File: config.mk
export PLATFORM = asap7
export DESIGN_NAME = timer_base_gen
export DESIGN_NICKNAME = d
export VERILOG_FILES = /design/src/rtl/timer_base_gen_pkg.sv /design/src/rtl/timer_clk_select_div.sv /design/src/rtl/timer_base_gen.sv
export SDC_FILE = /design/constraint.sdc
export NUM_CORES = 1
export LEC_CHECK = 0
export ABC_CLOCK_PERIOD_IN_PS = 510
export BUFFER_PORTS_ARGS = -buffer_cell BUFx4_ASAP7_75t_R
export CAP_MARGIN = 20
export CORE_MARGIN = 0.5
export CORE_UTILIZATION = 42
export CORNER = TC
export DETAILED_ROUTE_END_ITERATION = 6
export PLACE_DENSITY = 0.65
export REMOVE_ABC_BUFFERS = 1
export SLEW_MARGIN = 5
export SYNTH_ARGS = -nofsm -noshare
export SYNTH_HDL_FRONTEND = slang
export SYNTH_HIERARCHICAL = 1
export SYNTH_MINIMUM_KEEP_SIZE = 0
export SYNTH_SLANG_ARGS = --single-unit
File: constraint.sdc
# times in ps, capacitances in fF
create_clock -name MCLK -period 510 [get_ports MCLK]
set_input_delay 25.5 -clock MCLK [delete_from_list [all_inputs] [get_ports MCLK]]
set_output_delay 25.5 -clock MCLK [all_outputs]
set_load 2 [all_outputs]
File: src/rtl/timer_base_gen_pkg.sv
// rtl/timer_base_gen_pkg.sv - shared addresses, CTL field positions and encodings for timer_base_gen
package timer_base_gen_pkg;

    localparam logic [15:0] CTL_ADDR_DEF = 16'h0340;
    localparam logic [15:0] R_ADDR_DEF   = 16'h0350;
    localparam logic [15:0] EX0_ADDR_DEF = 16'h0360;

    localparam int CTL_TAIFG      = 0;
    localparam int CTL_TAIE       = 1;
    localparam int CTL_TACLR      = 2;
    localparam int CTL_MC_LSB     = 4;
    localparam int CTL_ID_LSB     = 6;
    localparam int CTL_TASSEL_LSB = 8;
    localparam int CTL_CNTL_LSB   = 11;

    typedef enum logic [1:0] {MC_STOP, MC_UP, MC_CONT, MC_UPDOWN} mc_e;
    typedef enum logic [1:0] {SRC_TACLK, SRC_ACLK, SRC_SMCLK, SRC_INCLK} tassel_e;
    typedef enum logic [1:0] {CNTL_16, CNTL_12, CNTL_10, CNTL_8} cntl_e;

    // All-ones mask of the effective counter length, capped by the physical width.
    function automatic logic [15:0] len_mask(input cntl_e cntl, input int cnt_width);
        int len;
        case (cntl)
            CNTL_12: len = 12;
            CNTL_10: len = 10;
            CNTL_8:  len = 8;
            default: len = 16;
        endcase
        if (cnt_width < len) len = cnt_width;
        return 16'hFFFF >> (16 - len);
    endfunction

endpackage

File: src/rtl/timer_clk_select_div.sv
// rtl/timer_clk_select_div.sv - source synchronisers, edge detect, source mux and ID/IDEX divider
module timer_clk_select_div
    import timer_base_gen_pkg::*;
#(
    parameter bit SMCLK_EQ_MCLK = 1'b1
) (
    input  logic       mclk,
    input  logic       reset,
    input  logic       taclk,
    input  logic       aclk,
    input  logic       smclk,
    input  logic       inclk,
    input  tassel_e    tassel,
    input  logic [1:0] id,
    input  logic [2:0] idex,
    input  logic       run,
    input  logic       clr,
    output logic       tick
);

    logic [3:0] src_lvl, sync1, sync2, prev, raw_edge, pulse_q;
    logic [6:0] div_cnt, div_last;
    logic       src_pulse, div_hit;

    // Bit order matches the TASSEL encoding.
    assign src_lvl = {inclk, smclk, aclk, taclk};

    always_comb begin
        raw_edge = sync2 & ~prev;
        if (SMCLK_EQ_MCLK) raw_edge[2] = 1'b1;
    end

    always_ff @(posedge mclk) begin
        if (reset) begin
            sync1   <= '0;
            sync2   <= '0;
            prev    <= '0;
            pulse_q <= '0;
        end else begin
            sync1   <= src_lvl;
            sync2   <= sync1;
            prev    <= sync2;
            pulse_q <= raw_edge;
        end
    end

    assign src_pulse = pulse_q[tassel];
    assign div_last  = (({4'b0000, idex} + 7'd1) << id) - 7'd1;
    // >= keeps the divider sane if ID/IDEX shrink while the count is high.
    assign div_hit   = (div_cnt >= div_last);
    assign tick      = src_pulse & run & div_hit & ~clr;

    always_ff @(posedge mclk) begin
        if (reset || clr) begin
            div_cnt <= '0;
        end else if (run && src_pulse) begin
            div_cnt <= div_hit ? 7'd0 : div_cnt + 7'd1;
        end
    end

endmodule

File: src/rtl/timer_base_gen.sv
// rtl/timer_base_gen.sv - parametrised timer base counter with CTL/R/EX0 registers and TAIFG handling
module timer_base_gen
    import timer_base_gen_pkg::*;
#(
    parameter int          CNT_WIDTH     = 16,
    parameter logic [15:0] CTL_ADDR      = CTL_ADDR_DEF,
    parameter logic [15:0] R_ADDR        = R_ADDR_DEF,
    parameter logic [15:0] EX0_ADDR      = EX0_ADDR_DEF,
    parameter bit          SMCLK_EQ_MCLK = 1'b1
) (
    input  logic        MCLK,
    input  logic        reset,
    input  logic        TACLK,
    input  logic        ACLK,
    input  logic        SMCLK,
    input  logic        INCLK,
    input  logic [15:0] MAB,
    input  logic [15:0] MDBwrite,
    input  logic        MW,
    input  logic        BW,
    input  logic        EQU0,
    input  logic        TAIFGclr,
    output logic        TimerTick,
    output logic [15:0] TAxRcurrent,
    output logic        TAxRdown,
    output logic        wTAIFG,
    output logic        wTAIE,
    output logic [15:0] MDBread
);

    localparam logic [CNT_WIDTH-1:0] CNT_ONE = CNT_WIDTH'(1);

    cntl_e                cntl;
    tassel_e              tassel;
    mc_e                  mc;
    logic [1:0]           id;
    logic [2:0]           idex;
    logic                 taie, taifg, dir_down;
    logic [CNT_WIDTH-1:0] tar;

    logic                 wr_ok, ctl_wr, r_wr, ex0_wr, div_clr, tick;
    logic [15:0]          wdata, cur_mask16, next_mask16, tar_ext;
    mc_e                  wr_mc;
    cntl_e                wr_cntl;
    logic [CNT_WIDTH-1:0] cnt_max, next_max, tar_n;
    logic                 dir_n, set_ifg, taifg_n;

    // Odd-address byte writes are dropped; even byte writes zero the high byte.
    assign wr_ok   = MW & ~(BW & MAB[0]);
    assign wdata   = BW ? {8'h00, MDBwrite[7:0]} : MDBwrite;
    assign ctl_wr  = wr_ok & (MAB[15:1] == CTL_ADDR[15:1]);
    assign r_wr    = wr_ok & (MAB[15:1] == R_ADDR[15:1]);
    assign ex0_wr  = wr_ok & (MAB[15:1] == EX0_ADDR[15:1]);
    assign wr_mc   = mc_e'(wdata[CTL_MC_LSB +: 2]);
    assign wr_cntl = cntl_e'(wdata[CTL_CNTL_LSB +: 2]);
    assign div_clr = (ctl_wr & wdata[CTL_TACLR]) | ex0_wr;

    timer_clk_select_div #(
        .SMCLK_EQ_MCLK(SMCLK_EQ_MCLK)
    ) u_clk_div (
        .mclk   (MCLK),
        .reset  (reset),
        .taclk  (TACLK),
        .aclk   (ACLK),
        .smclk  (SMCLK),
        .inclk  (INCLK),
        .tassel (tassel),
        .id     (id),
        .idex   (idex),
        .run    (mc != MC_STOP),
        .clr    (div_clr),
        .tick   (tick)
    );

    assign cur_mask16  = len_mask(cntl, CNT_WIDTH);
    assign next_mask16 = len_mask(ctl_wr ? wr_cntl : cntl, CNT_WIDTH);
    assign cnt_max     = cur_mask16[CNT_WIDTH-1:0];
    assign next_max    = next_mask16[CNT_WIDTH-1:0];

    always_comb begin
        tar_n   = tar;
        dir_n   = dir_down;
        set_ifg = 1'b0;
        if (tick) begin
            case (mc)
                MC_UP: begin
                    if (EQU0 || tar == cnt_max) begin
                        tar_n   = '0;
                        set_ifg = 1'b1;
                    end else begin
                        tar_n = tar + CNT_ONE;
                    end
                end
                MC_CONT: begin
                    if (tar == cnt_max) begin
                        tar_n   = '0;
                        set_ifg = 1'b1;
                    end else begin
                        tar_n = tar + CNT_ONE;
                    end
                end
                MC_UPDOWN: begin
                    if (dir_down) begin
                        if (tar <= CNT_ONE) begin
                            tar_n   = '0;
                            dir_n   = 1'b0;
                            set_ifg = (tar == CNT_ONE);
                        end else begin
                            tar_n = tar - CNT_ONE;
                        end
                    end else if (EQU0) begin
                        if (tar != '0) begin
                            tar_n = tar - CNT_ONE;
                            dir_n = 1'b1;
                        end
                    end else if (tar == cnt_max) begin
                        tar_n = '0;
                    end else begin
                        tar_n = tar + CNT_ONE;
                    end
                end
                default: ;
            endcase
        end
        if (r_wr) tar_n = wdata[CNT_WIDTH-1:0];
        if (ctl_wr) begin
            if (wdata[CTL_TACLR]) begin
                tar_n = '0;
                dir_n = 1'b0;
            end
            if (wr_mc != mc) dir_n = 1'b0;
        end
    end

    // Hardware set beats the IV clear, which beats a software write.
    always_comb begin
        taifg_n = taifg;
        if (ctl_wr)   taifg_n = wdata[CTL_TAIFG];
        if (TAIFGclr) taifg_n = 1'b0;
        if (set_ifg)  taifg_n = 1'b1;
    end

    always_ff @(posedge MCLK) begin
        if (reset) begin
            cntl     <= CNTL_16;
            tassel   <= SRC_TACLK;
            id       <= '0;
            mc       <= MC_STOP;
            taie     <= 1'b0;
            taifg    <= 1'b0;
            idex     <= '0;
            tar      <= '0;
            dir_down <= 1'b0;
        end else begin
            if (ctl_wr) begin
                cntl   <= wr_cntl;
                tassel <= tassel_e'(wdata[CTL_TASSEL_LSB +: 2]);
                id     <= wdata[CTL_ID_LSB +: 2];
                mc     <= wr_mc;
                taie   <= wdata[CTL_TAIE];
            end
            if (ex0_wr) idex <= wdata[2:0];
            tar      <= tar_n & next_max;
            dir_down <= dir_n;
            taifg    <= taifg_n;
        end
    end

    always_comb begin
        tar_ext                = '0;
        tar_ext[CNT_WIDTH-1:0] = tar;
    end

    always_comb begin
        MDBread = '0;
        if (MAB[15:1] == CTL_ADDR[15:1])
            MDBread = {3'b000, cntl, 1'b0, tassel, id, mc, 2'b00, taie, taifg};
        else if (MAB[15:1] == R_ADDR[15:1])
            MDBread = tar_ext;
        else if (MAB[15:1] == EX0_ADDR[15:1])
            MDBread = {13'd0, idex};
    end

    assign TimerTick   = tick;
    assign TAxRcurrent = tar_ext;
    assign TAxRdown    = dir_down;
    assign wTAIFG      = taifg;
    assign wTAIE       = taie;

endmodule

==> run metrics, run 1 <==
n_diodes=0; syn avg cell area=0.114 um^2; H-Tree Depth=2; Worst setup EP type=flop; DRT iter0 DRCs=128; largest net degree at the start of global routing=19; Final Util=51.4%; ratio of cells with drive above 1 in the final layout=39.2%; Rows=42; Fin Setup TNS=0 ps; Data required, critical path=572 ps; P&R area growth vs syn=18.4%; cell taking the most area after synthesis=DFFHQNx1; clk slew on worst S/H paths=33 ps; Crit Path Class=flop to flop; CP Data Arrival Time=553 ps; clock group share of total power=33.5%; drt wl/cell=2.18 um; Slew @ Worst Pin=191 ps; Comb power frac=10.2%; final instance area=67.4 um^2; Cell Pwr Density=3010 nW/um^2; clock period minus worst slack=491 ps; CTS buffer count=5; Clock Skew=5.28 ps; Post-Route WL=1440 um; Placed Area=65.3 um^2; Yosys cell types=34; vias in the first global route=4516; total track usage=11.0%; crit path max-delay cell type=DFFHQNx1; Worst setup SP type=flop; CTS tree=built; f_max=2.04 GHz; fin nets=617; Int Pwr=148 uW; relative max-transition margin=40.4%; synthesis-stage register bit count=49; I/O pins=78; routed wl M3=702 um; routed wl M4=145 um; clock latency at the later pin of the worst-skew pair=63 ps; status=finished, final reports clean; Final HPWL DP=1090 um; net switching power=54.8 uW; Hold WC Path Type=primary input to flop; clock sinks=49; Post-Place Worst Slack=26.5 ps; commonest non-fill, non-tap cell in the layout=BUFx4; Yosys warning total=33; WP buf/inv=1; first-pass GRT wire length=2260 um; critical path peak fanout=9; total vias in the final route=5020; worst setup margin=19.2 ps; wl on M2=571 um; Net Sw Frac=27.1%; Cell Area, Synth=56.9 um^2; LEAKAGE=72.2 nW; Seq. cell area=14.3 um^2; root buffer cell=BUFx4; die area=160 um^2; Critical Path Max Stage Delay=71 ps; Seq/Total Area, Yosys=25.1%; maximum VDD drop=1900 uV; port bufs=76; top cell family by delay on the critical path=simple AND/OR/NAND/NOR gates; largest cells by area after synthesis=DFFHQNx1 25%, AND3x1 6.3%, OA211x2 6.1%; total congestion overflow=0; crit-path cells=INVx1, OR4x1, OA31x2, AND4x1, OA211x2, OA31x2, NOR2x1, NAND2x1, NOR2x1, AO21x1, AO221x1, OR4x1, OA211x2; Initial Utilization=43.4%; fill cell count=714; via/cell ratio=7.61; routability cong.=0.561; Core Box Area=131 um^2; drt pass-1 iters=4; most frequent cells in the layout=81 x BUFx4, 53 x INVx1, 49 x DFFHQNx1; antenna-violating nets left=0; area share of the leading cell type in the synthesized netlist=25.1%; cts repair resizes=0; Die X-Extent=12.6 um; footprint of the multi-input gates=37.6 um^2; Longest Clk Path Bufs=2; final hold violations=0; max cap viols=0; Slew Viols, Final=0; Setup-failing EPs final=0; unrepaired setup endpoints after global routing=false; cell count after synthesis=501; DRC errors left=0; period utilization=96.2%; Flop pwr share=56.3%; Die Y=12.6 um
-- logic make-up (layout without fill, tap and decap cells) --
family                    count (synthesis)  after routing  share of synthesized area, %
AOI/OAI and AO/OA                       141            141                          28.6
xor gates and xnor gates                 11             11                          3.10
buffers and inverters                    87            162                          8.86
DFF                                      49             49                          25.1
and+or+nand+nor                         213            213                          34.4
-- worst reg2reg max path, stage by stage (launching register included) --
cell,delay [ps]
DFFHQNx1,71
INVx1,45
OR4x1,27
OA31x2,27
AND4x1,34
OA211x2,33
OA31x2,33
NOR2x1,30
NAND2x1,49
NOR2x1,22
AO21x1,23
AO221x1,30
OR4x1,32
OA211x2,35
-- what timing repair did --
item	in CTS	in global routing
setup buffers	0	0
endpoints found under the hold margin	19	4
hold buffers	10	4
-- worst paths after layout --
kind	from	endpoint	slack (ps)	depth (start not counted)
worst max-delay path	id[0]$_SDFFE_PP0P_	TAxRcurrent[2]$_SDFF_PP0_	19	13
worst min-delay path	MDBwrite[13]	TAxRcurrent[13]$_SDFF_PP0_	1	3
worst max register to register	id[0]$_SDFFE_PP0P_	TAxRcurrent[2]$_SDFF_PP0_	19	13
worst min register to register	u_clk_div/sync1[0]$_SDFF_PP0_	u_clk_div/sync2[0]$_SDFF_PP0_	48	1
-- metrics by stage --
step | total power [mW] | std cells | hold slack (ps)
after floorplan | 0.126 | 469 | 21.0
after global placement | 0.138 | 638 | 48.9
after detailed placement | 0.138 | 638 | 49.2
after CTS | 0.203 | 656 | 0.380
after global routing | 0.208 | 660 | 0.191
final | 0.203 | 660 | 1.43
-- sequential cells by signal, summed over array words and instances, names as in the netlist, 3 cells and up --
signal,cells
u_clk_div/prev,3
TAxRcurrent,16
u_clk_div/pulse_q,4
u_clk_div/sync1,3
u_clk_div/sync2,3
u_clk_div/div_cnt,6
idex,3
-- cell usage after synthesis --
cell      instances
AND4x1           13
BUFx6f            3
NOR2x1           34
BUFx2            25
DFFHQNx1         49
BUFx3             4
AND3x1           41
XOR2x2            3
OR3x1            23
AND4x2            2
NAND2x1          32
OA31x2            3
INVx1            53
AND2x2           27
OAI21x1          11
OA21x2           26
AO22x1            4
NOR3x1            3
AOI21x1           4
AND5x1            2
AO221x1          10
AO211x2           2
AO32x1            6
OR2x2            13
OAI22x1           8
INVx2             2
OA33x2            1
OR5x1             4
AO21x1           35
OR4x2             1
OA211x2          30
OA222x2           1
XNOR2x2           8
OR4x1            18
-- power groups by stage --
stage                     clock (mW)  sequential [mW]  combinational, mW
final                         0.0679            0.114             0.0208
after global routing          0.0725            0.114             0.0216
after CTS                     0.0688            0.114             0.0202
after detailed placement           0            0.119             0.0189
after global placement             0            0.119             0.0188
after floorplan                    0            0.119            0.00680
-- metal layers --
metal	part of all wire [%]	track usage, %	up-vias
M1	-	-	1942
M2	40	26.6	2705
M3	49	22.2	334
M4	10	2.53	39
M5	1.6	2.00	0
M6	0	0	0
M7	0	0	-
-- area by class of cell --
class / instances / area share (%)
Tap cell: 84 / 3.63
Clock inverter: 3 / 0.865
Multi-Input combinational cell: 365 / 55.8
Sequential cell: 49 / 21.2
Inverter: 55 / 3.61
Clock buffer: 5 / 0.757
Timing Repair Buffer: 99 / 14.2
(Power assumes the default switching activity.)
==> run 2: changes to the inputs <==
SYNTH_HIERARCHICAL = default   (was 1)
SYNTH_MINIMUM_KEEP_SIZE = default   (was 0)
==> run 2 against run 1 <==
  * Global-route usage shrank 0.44 points
  * Count of clock-buffer cells in the layout did not move
  * Critical path type is now flop to output port
  * Clock skew down 0.23 ps
  * Synthesized cell count shrank 5.8%
  * Via count fell by 4.8%
==> run metrics, run 2 <==
relative max-transition margin=65.1% (+25 points); Slew @ Worst Pin=112 ps (-79.1 ps); Flop pwr share=55.7% (-0.6 points); drt wl/cell=2.17 um (-0.65%); period utilization=92.0% (-4.2 points); critical path peak fanout=17 (+8); Placed Area=63.7 um^2 (-2.4%); Int Pwr=149 uW (+0.72%); root buffer cell=BUFx4; Cell Area, Synth=56.0 um^2 (-1.6%); synth cell count leaders=49 x DFFHQNx1, 44 x INVx1, 38 x AND2x2; fin nets=590 (-4.4%); Adder-Cell Fraction of Synth Area=0.468% (+0.47 points); Rows=42 (unchanged); H-Tree Depth=2 (unchanged); clk slew on worst S/H paths=34 ps (about the same); routability cong.=0.551 (-1.8%); f_max=2.13 GHz (+4.6%); CTS buffer count=5 (unchanged); largest cells by area after synthesis=DFFHQNx1 26%, AND2x2 5.9%, OA211x2 5.8%; antenna-violating nets left=0 (unchanged); via/cell ratio=7.55 (-0.72%); Post-CTS Setup Bufs=0 (unchanged); Seq/Total Area, Yosys=25.5% (+0.40 points); Post-Route WL=1370 um (-4.7%); Initial Utilization=43.0% (-0.48 points); R2R depth=8 (-5); Comb power frac=10.7% (+0.5 points); Fin Setup TNS=0 ps (unchanged); Worst setup EP type=output port; net switching power=55.7 uW (+1.6%); die area=158 um^2 (-1.4%); LEAKAGE=72.9 nW (+0.98%); cell count after synthesis=472 (-5.8%); DRC errors left=0 (unchanged); cell taking the most area after synthesis=DFFHQNx1; post-synthesis simple-gate area fraction=28.7% (-5.7 points); Yosys warning total=1 (-97%); total vias in the final route=4780 (-4.8%); CP Data Arrival Time=444 ps (-109 ps); count leader, synth=DFFHQNx1; port bufs=76 (unchanged); first-pass GRT wire length=2160 um (-4.5%); DRT iter0 DRCs=110 (-14%); Compound-Gate Fraction of Synth Area=31.3% (+2.7 points); synthesis-stage register bit count=49 (unchanged); Placed Cells=606 (-5.0%); Die X-Extent=12.6 um (-0.72%); final instance area=66.0 um^2 (-2.1%); Layout Cells excl Fill=633 (-4.1%); Data required, critical path=485 ps (-87 ps); final hold violations=0 (unchanged); Crit Path Class=flop to output port; crit path max-delay cell type=DFFHQNx1; leading register cell type out of synthesis=DFFHQNx1; vias in the first global route=4451 (-1.4%); Clock Skew=5.05 ps (-0.230 ps); fill cell count=692 (-3.1%); n_diodes=0 (unchanged); Critical Path Stages=9 (-4); ratio of cells with drive above 1 in the final layout=46.4% (+7.2 points); clock sinks=49 (unchanged); status=finished, final reports clean; I/O pins=78 (unchanged); Setup-failing EPs final=0 (unchanged); Worst R2R End=TAxRcurrent[8]$_SDFF_PP0_; Core Box Area=130 um^2 (-0.47%); drt pass-1 iters=3 (-1); area share of xor/xnor cells in the synthesized design=4.58% (+1.5 points); crit-path cells=INVx1, AO211x2, AND2x2, XNOR2x2, OA31x2, MAJx2, OR2x2, INVx8, BUFx4; Longest Clk Path Bufs=2 (unchanged); # hold bufs at CTS=12 (+2); total congestion overflow=0 (unchanged); Worst setup SP type=flop; cts repair resizes=0 (unchanged); maximum VDD drop=1390 uV (-27%); most frequent cells in the layout=81 x BUFx4, 49 x DFFHQNx1, 44 x INVx1; clock group share of total power=33.6% (about the same); largest net degree at the start of global routing=19 (unchanged); Slew Viols, Final=0 (unchanged); worst setup margin=40.6 ps (+21.4 ps); Hold Path Depth=3 (unchanged); main combinational cell family by area after synthesis=compound AO/OA/AOI/OAI gates; fraction of registers with async set/reset=0% (unchanged); clock latency at the later pin of the worst-skew pair=62 ps (about the same); commonest non-fill, non-tap cell in the layout=BUFx4; CTS tree=built; reg2reg start=TAxRcurrent[3]$_SDFF_PP0_; Final HPWL DP=1050 um (-4.2%); Min-Delay Endpoint=tassel[0]$_SDFFE_PP0P_; area share of the leading cell type in the synthesized netlist=25.5% (+0.40 points); Cell Pwr Density=3100 nW/um^2 (+3.1%); WP buf/inv=3 (+2); unrepaired setup endpoints after global routing=false; P&R area growth vs syn=17.8%; Post-Place Worst Slack=78.7 ps (+52.3 ps); Net Sw Frac=27.2% (+0.17 points); Hold WC Path Type=primary input to flop; Die Y=12.6 um (-0.72%); Hold Crit Start=MDBwrite[8]; top cell family by delay on the critical path=buffers and inverters; clock period minus worst slack=469 ps (-21.4 ps); total track usage=10.6% (-0.44 points); Critical Path Max Stage Delay=79 ps (+8 ps); Largest register FFs=16 (unchanged); max cap viols=0 (unchanged); syn avg cell area=0.119 um^2 (+4.5%); Yosys cell types=43 (+26%); reg2reg setup slack=71 ps (+51 ps)
[run 2: cell types whose count changed after synthesis, sizes merged, moves of 5 or more]
cell,delta
AND3,-19
NAND2,-14
AND2,+12
NOR2,-10
INV,-9
OR4,-8
AO32,+7
OA22,+6
AND4,-5
AO221,-5
[run 2: metal layers]
| metal | global-route usage [%] | share of wire [%] | vias up | wire length, um |
|---|---|---|---|---|
| M7 | 0 | 0 | - | 0 |
| M4 | 2.25 | 9.4 | 56 | 129 |
| M1 | - | - | 1837 | - |
| M3 | 22.7 | 51 | 316 | 701 |
| M2 | 23.8 | 37 | 2571 | 511 |
| M6 | 0 | 0 | 0 | 0 |
| M5 | 2.12 | 2.3 | 0 | 31 |
[run 2: worst max path at each step]
stage / startpoint / endpoint / slack [ps]
2_1_floorplan: TAxRcurrent[1]$_SDFF_PP0_ / TAxRcurrent[8]$_SDFF_PP0_ / 102
3_3_place_gp: TAxRcurrent[3]$_SDFF_PP0_ / TAxRcurrent[8]$_SDFF_PP0_ / 80
3_5_place_dp: TAxRcurrent[3]$_SDFF_PP0_ / TAxRcurrent[8]$_SDFF_PP0_ / 79
4_1_cts: id[1]$_SDFFE_PP0P_ / TimerTick / 45
5_1_grt: id[1]$_SDFFE_PP0P_ / TimerTick / 31
6_report: id[1]$_SDFFE_PP0P_ / TimerTick / 41
[run 2: kinds of logic (layout without fill, tap and decap cells)]
group | after synthesis | count (layout)
fa+ha+maj | 2 | 2
simple gates | 174 | 174
buf+inv | 80 | 157
compound gates | 151 | 151
xor+xnor | 16 | 16
flops | 49 | 49
[run 2: power groups by stage]
stage               Clock [mW]  Sequential [mW]  Combinational (mW)
finish                  0.0687            0.114              0.0219
global route            0.0722            0.114              0.0229
CTS                     0.0689            0.114              0.0211
detailed placement           0            0.119              0.0195
global placement             0            0.119              0.0193
floorplan                    0            0.119             0.00766
[run 2: cell type report]
type	instances	area (um^2)	area share, %
sequential	49	14.3	21.7
clock buffer	5	0.510	0.773
inverter	46	2.13	3.23
timing repair buffer	103	9.84	14.9
tap	84	2.45	3.71
multi-input combinational	343	36.4	55.2
clock inverter	3	0.365	0.552
[run 2: tightest hold or removal path: cells and delay by family]
family | cells | cell delay, ps
buffers and inverters | 1 | 23
AOI/OAI and AO/OA | 1 | 19
and+or+nand+nor | 1 | 15
[run 2: stage by stage]
stage	utilization (%)	hold WS (ps)	total power, mW
floorplan	-	21.0	0.127
global placement	48.9	48.8	0.138
detailed placement	48.9	49.2	0.139
CTS	50.2	0.213	0.204
global route	50.6	0.382	0.209
finish	50.6	3.59	0.205
==> run 3: changes to the inputs <==
==> constraint.sdc (replaced) <==
# times in ps, capacitances in fF
create_clock -name MCLK -period 510 [get_ports MCLK]
set_input_delay 76.5 -clock MCLK [delete_from_list [all_inputs] [get_ports MCLK]]
set_output_delay 76.5 -clock MCLK [all_outputs]
set_load 2 [all_outputs]
==> run 3 against run 2 <==
  * Register-to-register slack got worse by 7 ps
  * Count of clock-buffer cells in the layout did not move
  * Global-route usage up 0.20 points
  * Setup slack worse by 23 ps
  * Cell area fell by 1.2%
  * Die area unchanged
  * Largest power group unchanged
  * Total power shrank 0.93%
  * Sequential power hardly changed
  * Sequential share of layout area increased by 0.28 points
  * Maximum frequency fell by 4.7%
  * Routed wire length increased by 1.6%
==> run metrics, run 3 (synthesis results as in run 2) <==
status=finished, final reports clean; clock sinks=49 (unchanged); WP buf/inv=3 (unchanged); Post-CTS Setup Bufs=0 (unchanged); total congestion overflow=0 (unchanged); first-pass GRT wire length=2160 um (+0.42%); largest net degree at the start of global routing=19 (unchanged); vias in the first global route=4338 (-2.5%); port bufs=76 (unchanged); # hold bufs at CTS=0 (-12); clk slew on worst S/H paths=32 ps (about the same); via/cell ratio=7.62 (+0.89%); CTS tree=built; routability cong.=0.557 (+1.2%); GRT Max-Usage Layer=M2; Hold WC Path Type=primary input to flop; Fin Setup TNS=0 ps (unchanged); clock period minus worst slack=493 ps (+23.2 ps); crit-path cells=INVx1, AO211x2, AND2x2, XNOR2x2, OA31x2, MAJx2, OR2x2, INVx8, BUFx4; period utilization=96.6% (+4.5 points); crit path max-delay cell type=DFFHQNx2; Fin Hold WS=35.0 ps (+31.4 ps); Die Y=12.6 um (unchanged); total vias in the final route=4693 (-1.8%); Cell Pwr Density=3110 nW/um^2 (+0.27%); total power=203 uW (-0.93%); Final HPWL DP=1070 um (+1.7%); H-Tree Depth=2 (unchanged); Worst setup SP type=flop; Slew @ Worst Pin=112 ps (+0.0667 ps); clock latency at the later pin of the worst-skew pair=63 ps (about the same); final hold violations=0 (unchanged); Min-Delay Endpoint=u_clk_div.sync1[0]$_SDFF_PP0_; most frequent cells in the layout=81 x BUFx4, 48 x DFFHQNx1, 44 x INVx1; R2R depth=8 (unchanged); Placed Cells=608 (+0.33%); worst setup margin=17.4 ps (-23.2 ps); Largest register FFs=16 (unchanged); Worst setup EP type=output port; relative max-transition margin=65.1% (about the same); maximum VDD drop=1290 uV (-7.4%); unrepaired setup endpoints after global routing=false; M3 GRT Util=22.5% (-0.17 points); Worst R2R End=TAxRcurrent[8]$_SDFF_PP0_; P&R area growth vs syn=16.4%; drt pass-1 iters=4 (+1); top cell family by delay on the critical path=buffers and inverters; Die X-Extent=12.6 um (unchanged); Hold Path Depth=2 (-1); Setup-failing EPs final=0 (unchanged); reg2reg setup slack=64 ps (-7 ps); CTS buffer count=5 (unchanged); Rows=42 (unchanged); I/O pins=78 (unchanged); reg2reg start=TAxRcurrent[3]$_SDFF_PP0_; Crit Path Class=flop to output port; commonest non-fill, non-tap cell in the layout=BUFx4; GR Layer Usage M2=24.2% (+0.36 points); die area=158 um^2 (unchanged); total track usage=10.8% (+0.20 points); max cap viols=0 (unchanged); critical path peak fanout=17 (unchanged); CP Data Arrival Time=416 ps (-28 ps); fin nets=573 (-2.9%); Post-Place Worst Slack=46.9 ps (-31.8 ps); Post-Route WL=1400 um (+1.6%); GR Util M4=3.17% (+0.92 points); Layout Cells excl Fill=616 (-2.7%); DRT iter0 DRCs=148 (+35%); root buffer cell=BUFx4; LEAKAGE=72.1 nW (-1.2%); Slew Viols, Final=0 (unchanged); Longest Clk Path Bufs=2 (unchanged); antenna-violating nets left=0 (unchanged); cts repair resizes=0 (unchanged); DRC errors left=0 (unchanged); Initial Utilization=43.0% (unchanged); Data required, critical path=434 ps (-51 ps); routed wl M4=114 um (-12%); wl on M2=534 um (+4.5%); f_max=2.03 GHz (-4.7%); Hold Crit Start=TACLK; Core Box Area=130 um^2 (unchanged); Clock Skew=4.55 ps (-0.503 ps); Critical Path Max Stage Delay=80 ps (about the same); routed wl M3=714 um (+1.9%); ratio of cells with drive above 1 in the final layout=44.9% (-1.5 points); drt wl/cell=2.27 um (+4.4%); n_diodes=0 (unchanged)
## run 3: cell types whose count changed in the layout (fill, tap and decap cells not counted)
cell | before | now
BUFx3 | 8 | 10
DFFHQNx2 | 0 | 1
CKINVDCx6p67 | 0 | 1
INVx6 | 1 | 0
CKINVDCx5p33 | 0 | 1
DFFHQNx1 | 49 | 48
INVx8 | 2 | 1
BUFx2 | 19 | 0
## run 3: worst register-to-register path, stage by stage, from the launching register on
cell and delay (ps):
DFFHQNx1 81, OR4x1 63, OR5x1 75, AOI221x1 36, AOI22x1 44, AO32x1 49
OR3x1 29, OA211x2 38, OA211x2 32
## run 3: per-layer routing
layer / vias to the layer above / share of wire, %
M5: 0 / 2.3
M4: 60 / 8.2
M6: 0 / 0
M1: 1803 / -
M2: 2544 / 38
M3: 286 / 51
M7: - / 0
## run 3: area by class of cell
class | count | area, um^2
fillers | 707 | 65.2
inverters | 46 | 2.13
clock buffers | 5 | 0.510
multi-input cells | 343 | 36.4
repair buffers | 86 | 8.63
flip-flops and latches | 49 | 14.3
clock inverters | 3 | 0.773
well taps | 84 | 2.45
## run 3: worst max path at each step
stage	start	end	slack, ps	cells after the start
final	id[1]$_SDFFE_PP0P_	TimerTick	17	9
after global placement	MAB[3]	TimerTick	50	10
after floorplan	MAB[3]	TimerTick	62	8
after CTS	id[1]$_SDFFE_PP0P_	TimerTick	18	9
after global routing	id[1]$_SDFFE_PP0P_	TimerTick	3	9
after detailed placement	MAB[3]	TimerTick	47	10
## run 3: metrics by stage
| stage | util [%] | cell area, um^2 |
|---|---|---|
| 2_1_floorplan | - | 52.8 |
| 3_3_place_gp | 49.0 | 63.9 |
| 3_5_place_dp | 49.0 | 63.9 |
| 4_1_cts | 50.0 | 65.2 |
| 5_1_grt | 50.0 | 65.2 |
| 6_report | 50.0 | 65.2 |
## run 3: where the power goes
| part | switching, mW | internal, mW |
|---|---|---|
| Sequential | 0.000385 | 0.114 |
| Clock | 0.0467 | 0.0226 |
| Combinational | 0.00848 | 0.0109 |
